### src/rtl/serial_feeder.sv
// ---------------------------------------------------------------------------
// serial_feeder
//
// Purpose:
//   Upstream stage of the bit-serial sequence detector. It takes parallel
//   words over a valid/ready handshake and emits them one bit per clock on X.
//   The detector samples X on every Clk edge. Between words X idles at 0.
//   By default bits leave MSB first. Defining SERIAL_FEEDER_LSB_FIRST_EN
//   emits LSB first. Timing, Word_Done and the handshake are the same in
//   both orders.
//
// Parameters:
//   WIDTH  bits per input word (2..32)
//   GAP    idle cycles after each word before the next can be accepted (0..15)
//
// Ports:
//   Clk        in   rising-edge clock
//   Clr        in   synchronous active-high reset; wins over accept and shift
//   In_Data    in   parallel word; sampled only on the accept edge
//   In_Valid   in   In_Data is valid
//   In_Ready   out  word can be accepted this cycle (combinational)
//   X          out  serial bit to the detector (register bit)
//   X_Valid    out  X carries a data bit this cycle (registered)
//   Word_Done  out  last bit of a word is on X this cycle (registered)
//   Busy       out  FSM is not idle
// ---------------------------------------------------------------------------
module serial_feeder #(
    parameter int WIDTH = 8,
    parameter int GAP   = 0
) (
    input  logic             Clk,
    input  logic             Clr,
    input  logic [WIDTH-1:0] In_Data,
    input  logic             In_Valid,
    output logic             In_Ready,
    output logic             X,
    output logic             X_Valid,
    output logic             Word_Done,
    output logic             Busy
);

    localparam int               CNT_W    = $clog2(WIDTH);
    localparam logic [CNT_W-1:0] CNT_LOAD = CNT_W'(WIDTH - 1);
    localparam logic [3:0]       GAP_LOAD = (GAP > 0) ? 4'(GAP - 1) : 4'd0;

    typedef enum logic [1:0] {
        S_IDLE,
        S_SHIFT,
        S_GAP
    } state_t;

    state_t           r_state;
    logic [WIDTH-1:0] r_shift;
    logic [CNT_W-1:0] r_cnt;
    logic [3:0]       r_gcnt;
    logic             r_xv;
    logic             r_wd;

    logic             w_last;
    logic             w_accept;

    // The bit on X always sits at the output end of the shift register.
    // Zeros are shifted in behind it, and the register is cleared whenever
    // the FSM leaves SHIFT. That keeps X at 0 outside a word without any
    // output gating.
    function automatic logic [WIDTH-1:0] shift_next(input logic [WIDTH-1:0] s);
`ifdef SERIAL_FEEDER_LSB_FIRST_EN
        return {1'b0, s[WIDTH-1:1]};
`else
        return {s[WIDTH-2:0], 1'b0};
`endif
    endfunction

    function automatic logic out_bit(input logic [WIDTH-1:0] s);
`ifdef SERIAL_FEEDER_LSB_FIRST_EN
        return s[0];
`else
        return s[WIDTH-1];
`endif
    endfunction

    assign w_last = (r_state == S_SHIFT) && (r_cnt == '0);

    // Ready is high in IDLE. With no gap it is also high on the final bit,
    // so the next word can follow the current one without a bubble.
    always_comb begin
        In_Ready = 1'b0;
        if (r_state == S_IDLE) begin
            In_Ready = 1'b1;
        end else if (w_last && (GAP == 0)) begin
            In_Ready = 1'b1;
        end
    end

    assign w_accept = In_Valid && In_Ready;

    always_ff @(posedge Clk) begin
        if (Clr) begin
            r_state <= S_IDLE;
            r_shift <= '0;
            r_cnt   <= '0;
            r_gcnt  <= '0;
            r_xv    <= 1'b0;
            r_wd    <= 1'b0;
        end else begin
            case (r_state)
                S_IDLE: begin
                    if (w_accept) begin
                        r_shift <= In_Data;
                        r_cnt   <= CNT_LOAD;
                        r_xv    <= 1'b1;
                        r_wd    <= 1'b0;
                        r_state <= S_SHIFT;
                    end
                end

                S_SHIFT: begin
                    if (r_cnt != '0) begin
                        r_shift <= shift_next(r_shift);
                        r_cnt   <= r_cnt - 1'b1;
                        // Flag the cycle in which the count reaches zero.
                        r_wd    <= (r_cnt == CNT_W'(1));
                    end else if (GAP > 0) begin
                        r_state <= S_GAP;
                        r_gcnt  <= GAP_LOAD;
                        r_shift <= '0;
                        r_xv    <= 1'b0;
                        r_wd    <= 1'b0;
                    end else if (w_accept) begin
                        // Chained word: the new first bit directly follows
                        // the old last bit.
                        r_shift <= In_Data;
                        r_cnt   <= CNT_LOAD;
                        r_xv    <= 1'b1;
                        r_wd    <= 1'b0;
                    end else begin
                        r_state <= S_IDLE;
                        r_shift <= '0;
                        r_xv    <= 1'b0;
                        r_wd    <= 1'b0;
                    end
                end

                S_GAP: begin
                    // Entered with GAP-1 loaded, so the FSM spends exactly
                    // GAP cycles here.
                    if (r_gcnt == '0) begin
                        r_state <= S_IDLE;
                    end else begin
                        r_gcnt <= r_gcnt - 1'b1;
                    end
                end

                default: begin
                    r_state <= S_IDLE;
                    r_shift <= '0;
                    r_xv    <= 1'b0;
                    r_wd    <= 1'b0;
                end
            endcase
        end
    end

    assign X         = out_bit(r_shift);
    assign X_Valid   = r_xv;
    assign Word_Done = r_wd;
    assign Busy      = (r_state != S_IDLE);

endmodule

### config.mk
export PLATFORM = ihp-sg13g2
export DESIGN_NAME = serial_feeder
export DESIGN_NICKNAME = d
export VERILOG_FILES = /design/src/rtl/serial_feeder.sv
export SDC_FILE = /design/constraint.sdc
export NUM_CORES = 1
export LEC_CHECK = 0
export BUFFER_PORTS_ARGS = -buffer_cell sg13g2_buf_2
export CORE_MARGIN = 20
export CORE_UTILIZATION = 30
export DETAILED_ROUTE_END_ITERATION = 6
export GPL_ROUTABILITY_DRIVEN = 1
export PLACE_DENSITY = 0.49
export SYNTH_ARGS = -nofsm -noshare
export SYNTH_HDL_FRONTEND = slang
export SYNTH_SLANG_ARGS = --single-unit
### constraint.sdc
create_clock -name Clk -period 1.6 [get_ports Clk]
set_input_delay 0.32 -clock Clk [delete_from_list [all_inputs] [get_ports Clk]]
set_output_delay 0.32 -clock Clk [all_outputs]
set_load 0.01 [all_outputs]
==> results.md, run 1 <==
- Clock root buffer: buf_2
- Crit path max fanout: 7
- Ranking of synthesized cells by area: dfrbpq_1 52%, a221oi_1 11%, nor3_1 10%
- CP delay by family, top: flip-flops
- Synth top area share: 0.519
- WL per Instance: 22.9 um
- Hold_buf cts: 0
- Critical-path cell list: or3_1, nand2_1, buf_2
- 1st-iter DRT viols: 29
- H-tree levels: 1
- Least-Margin Pin Slew: 289 ps
- Gr usage total: 0.0369
- Max-slew violations: 0
- Leakage power: 0.153 uW
- Initial antenna violation count: 0
- Final hold vios: 0
- Type of the worst setup path: flop to primary output
- Ant diodes: 0
- Crit path DAT: 790 ps
- Routability cong.: 0.478
- Mapped Cells: 78
- Die Y: 106 um
- Port bufs: 15
- CP endpoint kind: primary output
- Critical path's slowest cell: dfrbpq_1
- Pin count of the biggest net entering global routing: 9
- Well tap count: 0
- Initial core utilization: 0.332
- Total vias in the final route: 653
- CP required: 1280 ps
- Final TNS setup: 0 ps
- Unique masters post-synth: 19
- Synth-to-layout area growth: 20.6%
- Fill count: 263
- Share of cells above drive strength 1: 0.170
- Clk sinks: 14
- Seq/Total Area, Yosys: 0.519
- Drt drc: 0
- Routed Antenna Nets: 0
- Cell area power density: 457 nW/um^2
- Critical path buffers and inverters: 1
- Cell taking the most area after synthesis: dfrbpq_1
- Slew HR: 0.885
- Core area: 3980 um^2
- Peak supply drop: 0.00165 V
- Worst stage delay on the critical path: 290 ps
- DR pass1 iterations: 4
- Unrepaired setup endpoints after global routing: false
- Max-fanout violation count: 0
- Syn avg cell area: 16.9 um^2
- CTS buffer count: 3
- Synth Register Bits: 14
- Final Power: 728 uW
- Cell Area, Synth: 1320 um^2
- WL final: 2.57 mm
- Vias per cell: 5.83
- Clk Latency, worst-skew pair: 180 ps
- HPWL after DPL: 1.95 mm
- # resized after CTS: 0
- CTS tree: done
- Reg clk slew, reported paths: 80 ps
- Crit share post-route: 0.691
- Metal2 wire length: 1.32 mm
- Outcome: complete, no violations
- Hold_ws: 313 ps
- Synth Warn #: 1
- Metal3 routed WL: 1.19 mm
- Startpoint types: flop
- Fin Clk Skew: 1.49 ps
- Wire length of the first global-routing pass: 4.41 mm
- Row count: 16
- GR Overflow Total: 0
- Setup bufs post-CTS: 0
- # nets final: 125
- Peak Freq: 0.904 GHz
- DR WL Metal4: 57 um
- I/O pin cnt: 16
- Area of the die: 11300 um^2
- Final setup fails: 0
- Max Cap Viol: 0
- Crit path time final: 1110 ps
- Worst hold path class: input port to flop
- Vias in the first global route: 716
- Clock Path Buffers: 2
- Die span in x: 106 um
-- state kept, by name (all words and copies together) (netlist names) --
| signal | flops |
|---|---|
| r_state | 1 |
| r_shift | 8 |
| X_Valid | 1 |
| Word_Done | 1 |
| r_cnt | 3 |
-- cell families after synthesis --
family / share of synthesized area
AND/OR/NAND/NOR: 0.253
multiplexers: 0.0137
flip-flops: 0.519
other: 0.00549
XOR/XNOR: 0.0110
buffers and inverters: 0.0453
AO/OA/AOI/OAI: 0.152
-- layout make-up --
class	instances	area (um^2)	share of cell area
Sequential cell	14	686	0.431
Timing Repair Buffer	23	194	0.122
Clock buffer	3	27.2	0.0171
Tie cell	14	102	0.0638
Inverter	3	16.3	0.0103
Multi-Input combinational cell	55	568	0.356
-- cells in the final DEF, fill, tap and decap left out --
cell type / Yosys / final
tiehi: 1 / 14
and2_1: 8 / 8
nand3_1: 2 / 2
mux2_1: 1 / 1
xor2_1: 1 / 1
dfrbpq_1: 14 / 14
nor3_1: 15 / 15
or3_1: 1 / 1
nor2_1: 7 / 7
o21ai_1: 3 / 3
buf_1: 4 / 8
a221oi_1: 10 / 10
buf_2: 0 / 18
nor3_2: 1 / 1
nand2_1: 2 / 2
a21oi_1: 2 / 2
inv_1: 3 / 3
a22oi_1: 1 / 1
and3_1: 1 / 1
-- worst register-to-register path: cells and delay by family (launching register included) --
| kind | cells | stage delay, ps |
|---|---|---|
| buffers and inverters | 1 | 180 |
| DFF | 1 | 290 |
| AOI/OAI and AO/OA | 1 | 130 |
| and+or+nand+nor | 2 | 280 |
-- worst paths after layout --
path | start | endpoint | slack (ps) | depth (start not counted)
setup / recovery | r_cnt[1]$_SDFF_PP0_ | In_Ready | 490 | 3
hold / removal | Clr | r_state[0]$_SDFFE_PP0P_ | 310 | 2
setup reg to reg | r_cnt[1]$_SDFF_PP0_ | r_shift[2]$_SDFFE_PP0P_ | 590 | 4
hold reg to reg | X_Valid$_SDFFE_PP0P_ | X_Valid$_SDFFE_PP0P_ | 310 | 2
-- power by group --
group	switching (uW)	internal (uW)
Combinational	53.6	42.9
Clock	72.9	38.0
Sequential	17.4	503
-- stage by stage --
stage	setup slack, ps	instance area [um^2]	util	cells
6_report	494	1590	0.401	112
5_1_grt	417	1590	0.401	112
4_1_cts	487	1590	0.401	112
3_5_place_dp	423	1570	0.394	109
3_3_place_gp	468	1570	0.394	109
2_1_floorplan	742	1420	-	91
-- cell usage after synthesis --
master and instances:
buf_4 1, nor3_2 1, xor2_1 1, nor2_1 7, mux2_1 1, buf_1 4
and2_1 8, a221oi_1 10, nor3_1 15, dfrbpq_1 14, tiehi 1, inv_1 3
nand2_1 2, nand3_1 2, or3_1 1, and3_1 1, a22oi_1 1, o21ai_1 3
a21oi_1 2
-- metal layers --
metal	track usage	part of all wire
Metal3	0.0592	0.46
Metal5	0	0
Metal4	0	0.022
Metal2	0.0927	0.52
(Power assumes the default switching activity.)
==> run 2, diff against run 1 <==
==> constraint.sdc (replaced) <==
create_clock -name Clk -period 1.02 [get_ports Clk]
set_input_delay 0.204 -clock Clk [delete_from_list [all_inputs] [get_ports Clk]]
set_output_delay 0.204 -clock Clk [all_outputs]
set_load 0.01 [all_outputs]
==> run 2 against run 1 <==
- hold slack lost 120 ps
- global-route usage decreased by 0.15 points
- non-clock buffer count up 4
==> results.md, run 2 (synthesis gave the netlist of run 1 again) <==
- Outcome: complete, no violations
- Peak supply drop: 0.00637 V (+290%)
- Share of cells above drive strength 1: 0.224 (+0.0545)
- Well tap count: 0 (unchanged)
- Switching share of total power: 0.199 (+0.00104)
- Sw Pwr: 231 uW (+61%)
- Vias in the first global route: 692 (-3.4%)
- I/O pin cnt: 16 (unchanged)
- Row count: 16 (unchanged)
- Crit share post-route: 0.927
- Wire length of the first global-routing pass: 4.27 mm (-3.3%)
- Fill count: 261 (-0.76%)
- CTS buffer count: 3 (unchanged)
- Die span in x: 106 um (unchanged)
- Ant diodes: 0 (unchanged)
- Fin Clk Skew: 1.57 ps (+0.0808 ps)
- Drt drc: 0 (unchanged)
- Gr usage total: 0.0354 (-0.00151)
- Final setup fails: 0 (unchanged)
- Type of the worst setup path: flop to primary output
- HPWL after DPL: 1.99 mm (+1.9%)
- # nets final: 129 (+3.2%)
- CTS tree: done
- Slew HR: 0.892 (+0.00730)
- GR Overflow Total: 0 (unchanged)
- Clock root buffer: buf_2
- 1st-iter DRT viols: 20 (-31%)
- Final Core Density: 0.415 (+0.0146)
- Die Y: 106 um (unchanged)
- Largest registers: r_shift x8, r_cnt x3
- Final hold vios: 0 (unchanged)
- Initial antenna violation count: 0 (unchanged)
- Crit path max fanout: 3 (-4)
- Most frequent cells in the layout: 19 x buf_2, 15 x nor3_1, 14 x tiehi
- DR pass1 iterations: 4 (unchanged)
- Clk sinks: 14 (unchanged)
- Crit path time final: 945 ps
- CP required: 820 ps (-460 ps)
- Sequential share of power: 0.695 (-0.020)
- Final TNS setup: 0 ps (unchanged)
- Max-slew violations: 0 (unchanged)
- Routability cong.: 0.474 (-0.73%)
- Cell area power density: 705 nW/um^2 (+54%)
- Least-Margin Pin Slew: 271 ps (-18.3 ps)
- Initial core utilization: 0.332 (unchanged)
- Largest register FFs: 8 (unchanged)
- Max Cap Viol: 0 (unchanged)
- Core area: 3980 um^2 (unchanged)
- Routed Antenna Nets: 0 (unchanged)
- Most common cell after layout, fill and taps aside: buf_2
- Area of the die: 11300 um^2 (unchanged)
- Vias per cell: 5.70 (-2.3%)
- Leakage power: 0.150 uW (-1.4%)
- Startpoint types: flop
- Unrepaired setup endpoints after global routing: false
- Clock Path Buffers: 2 (unchanged)
- Comb pwr share: 0.153 (+0.020)
- Reg clk slew, reported paths: 80 ps (about the same)
- Synth-to-layout area growth: 25.0%
- Total vias in the final route: 661 (+1.2%)
- WL per Instance: 22.7 um (-1.0%)
- H-tree levels: 1 (unchanged)
- Worst hold path class: input port to flop
- Max-fanout violation count: 0 (unchanged)
- Crit path DAT: 740 ps (-50 ps)
- CP endpoint kind: primary output
- P_int: 932 uW (+60%)
- WL final: 2.63 mm (+2.5%)
- Clk network pwr share: 0.152 (about the same)
- Port bufs: 15 (unchanged)
- Pin count of the biggest net entering global routing: 9 (unchanged)
- Clk Latency, worst-skew pair: 180 ps (about the same)
- Top reg by flops: r_shift
- Peak Freq: 1.06 GHz
- R2r setup slk: 90 ps (-500 ps)
==> run 2: area by class of cell <==
type                       count  area, um^2  area share
clock buffer                   3        27.2      0.0165
inverter                       3        16.3     0.00989
multi-input combinational     55         570       0.345
sequential                    14         689       0.418
tie                           14         102      0.0615
timing repair buffer          27         247       0.149
==> run 2: final timing paths <==
kind / end / depth (start not counted) / startpoint
hold reg to reg: X_Valid$_SDFFE_PP0P_ / 2 / X_Valid$_SDFFE_PP0P_
setup reg to reg: r_shift[4]$_SDFFE_PP0P_ / 5 / r_cnt[0]$_SDFF_PP0_
hold / removal: r_shift[0]$_SDFFE_PP0P_ / 2 / Clr
setup / recovery: In_Ready / 3 / r_cnt[0]$_SDFF_PP0_
==> run 2: repair_timing <==
| action | in CTS | in global routing |
|---|---|---|
| setup endpoints to repair | 1 | 3 |
| gates resized for setup | 2 | 4 |
| setup buffers | 1 | 0 |
| pin swaps | 1 | 1 |
| hold buffers | 0 | 0 |
==> run 2: worst max-delay path: stages (launching register included) <==
cell and delay (ps):
dfrbpq_2 210, or3_2 190, nand2_1 60, buf_2 90
==> run 2: power groups by stage <==
| stage | clock network (uW) | logic (uW) | registers (uW) |
|---|---|---|---|
| floorplan | 0 | 99.4 | 828 |
| global placement | 0 | 168 | 823 |
| detailed placement | 0 | 169 | 823 |
| CTS | 188 | 175 | 805 |
| global route | 209 | 199 | 809 |
| finish | 177 | 178 | 809 |
==> run 2: metrics by stage <==
stage          std cells  cell area, um^2  total power [uW]  hold slack, ps  setup slack, ps
2_1_floorplan         91             1420               927             263              230
3_3_place_gp         112             1600               991             292              148
3_5_place_dp         112             1600               992             296              124
4_1_cts              116             1640              1170             184             42.4
5_1_grt              116             1650              1220             187             2.27
6_report             116             1650              1160             188             74.6
==> run 2: per-layer routing <==
layer | routed length (um) | part of all wire | track usage
Metal5 | 0 | 0 | 0
Metal4 | 4 | 0.0015 | 0
Metal2 | 1420 | 0.54 | 0.0861
Metal3 | 1210 | 0.46 | 0.0589
==> run 3, diff against run 2 <==
==> constraint.sdc (replaced) <==
create_clock -name Clk -period 1.05 [get_ports Clk]
set_input_delay 0.21 -clock Clk [delete_from_list [all_inputs] [get_ports Clk]]
set_output_delay 0.21 -clock Clk [all_outputs]
set_load 0.01 [all_outputs]
==> run 3 against run 2 <==
- clock power is 11% lower
- critical path type unchanged
- hold slack gained 16 ps
- register-to-register slack improved by 80 ps
- via count is 3.0% lower
- first-iteration DRC count is 85% higher
==> results.md, run 3 (synthesis gave the netlist of run 1 again) <==
- Outcome: complete, no violations
- Crit path time final: 975 ps
- Clock Path Buffers: 2 (unchanged)
- WL per Instance: 21.1 um (-7.0%)
- Gr usage total: 0.0340 (-0.00142)
- H-tree levels: 1 (unchanged)
- Row count: 16 (unchanged)
- Routed Antenna Nets: 0 (unchanged)
- CTS buffer count: 3 (unchanged)
- HPWL after DPL: 1.97 mm (-1.1%)
- Fill count: 272 (+4.2%)
- Critical path's slowest cell: dfrbpq_1
- CP required: 840 ps (+20 ps)
- Least-Margin Pin Slew: 253 ps (-17.8 ps)
- Crit path DAT: 760 ps (+20 ps)
- Peak Freq: 1.03 GHz
- Core area: 3980 um^2 (unchanged)
- Share of cells above drive strength 1: 0.186 (-0.0377)
- R2R depth: 4 (-1)
- Fin Clk Skew: 2.03 ps (+0.450 ps)
- Reg2reg start: r_cnt[1]$_SDFF_PP0_
- Die span in x: 106 um (unchanged)
- CP endpoint kind: primary output
- DR pass1 iterations: 4 (unchanged)
- Synth-to-layout area growth: 24.3%
- Crit path max fanout: 5 (+2)
- Initial antenna violation count: 0 (unchanged)
- Final TNS setup: 0 ps (unchanged)
- Ant diodes: 0 (unchanged)
- Initial core utilization: 0.332 (unchanged)
- Wire length of the first global-routing pass: 4.08 mm (-4.4%)
- CP startpoint: r_cnt[1]$_SDFF_PP0_
- Largest registers: r_shift x8, r_cnt x3
- Most common cell after layout, fill and taps aside: buf_2
- CTS tree: done
- Hold_ws: 204 ps (+15.7 ps)
- Clock root buffer: buf_2
- Total vias in the final route: 641 (-3.0%)
- Cell area power density: 676 nW/um^2 (-4.1%)
- Routability cong.: 0.474 (-0.11%)
- Most frequent cells in the layout: 21 x buf_2, 15 x nor3_1, 14 x dfrbpq_1, 14 x tiehi, 11 x buf_1
- R2r setup slk: 170 ps (+80 ps)
- Placed cells: 112 (unchanged)
- Pin count of the biggest net entering global routing: 9 (unchanged)
- I/O pin cnt: 16 (unchanged)
- Die Y: 106 um (unchanged)
- Slew HR: 0.899 (+0.00710)
- Max-slew violations: 0 (unchanged)
- Worst stage delay on the critical path: 220 ps (about the same)
- Type of the worst setup path: flop to primary output
- Vias per cell: 5.43 (-4.7%)
- GR Overflow Total: 0 (unchanged)
- Crit share post-route: 0.928
- 1st-iter DRT viols: 37 (+85%)
- Max Cap Viol: 0 (unchanged)
- Worst hold path class: input port to flop
- Non-Filler Instances: 118 (+1.7%)
- Hold_buf cts: 0 (unchanged)
- Final setup fails: 0 (unchanged)
- Reg clk slew, reported paths: 70 ps (about the same)
- Critical-path cell list: or3_1, nand2_1, buf_2
- Peak supply drop: 0.00439 V (-31%)
- Vias in the first global route: 716 (+3.5%)
- Final Power: 1110 uW (-4.6%)
- Clk sinks: 14 (unchanged)
- Reg-to-reg endpoint: r_shift[5]$_SDFFE_PP0P_
- Leakage power: 0.146 uW (-2.7%)
- Clk Latency, worst-skew pair: 170 ps (about the same)
- Well tap count: 0 (unchanged)
- Max-fanout violation count: 0 (unchanged)
- WL final: 2.49 mm (-5.4%)
- Drt drc: 0 (unchanged)
- CP Capture Point: In_Ready
- Port bufs: 15 (unchanged)
- Startpoint types: flop
- Top reg by flops: r_shift
- Largest register FFs: 8 (unchanged)
- Area of the die: 11300 um^2 (unchanged)
- # nets final: 131 (+1.6%)
- Final hold vios: 0 (unchanged)
==> run 3: how the worst min path moves through the flow <==
| stage | start | to | cells after the start |
|---|---|---|---|
| after global placement | Word_Done$_SDFFE_PP0P_ | Word_Done$_SDFFE_PP0P_ | 2 |
| after global routing | Clr | r_shift[0]$_SDFFE_PP0P_ | 2 |
| after CTS | Clr | r_shift[0]$_SDFFE_PP0P_ | 2 |
| after detailed placement | X_Valid$_SDFFE_PP0P_ | X_Valid$_SDFFE_PP0P_ | 2 |
| after floorplan | Clr | r_cnt[2]$_SDFF_PP0_ | 1 |
| final | Clr | r_shift[0]$_SDFFE_PP0P_ | 2 |
==> run 3: per-stage QoR <==
step | util | area [um^2] | setup slack (ps)
2_1_floorplan | - | 1420 | 260
3_3_place_gp | 0.400 | 1590 | 175
3_5_place_dp | 0.400 | 1590 | 170
4_1_cts | 0.407 | 1620 | 31.5
5_1_grt | 0.413 | 1640 | -13.3
6_report | 0.413 | 1640 | 75.5
==> run 3: layout make-up <==
class	count	area, um^2	area share
Clock buffer	3	27.2	0.0166
Inverter	3	16.3	0.00994
Multi-Input combinational cell	55	568	0.346
Sequential cell	14	686	0.418
Tie cell	14	102	0.0619
Timing Repair Buffer	29	243	0.148
==> run 3: power by group <==
group	internal, uW	switching (uW)
registers	768	17.8
clock network	57.6	100
logic	75.3	90.9
total	900	209
==> run 3: metal layers <==
layer / GRT usage / wire length, um / up-vias
Metal1: - / - / 363
Metal2: 0.0800 / 1300 / 276
Metal3: 0.0586 / 1180 / 2
Metal4: 0 / 8 / 0
Metal5: 0 / 0 / -
==> run 3: critical path: cells and delay by family, from the launching register on <==
kind | cells | cell delay, ps
flops | 1 | 220
simple gates | 2 | 280
buf+inv | 1 | 90
==> run 3: repair_timing <==
item	in CTS	in global routing
resized for setup	0	1
endpoints found under the setup margin	0	1
setup buffers	0	3
endpoints found under the hold margin	0	0
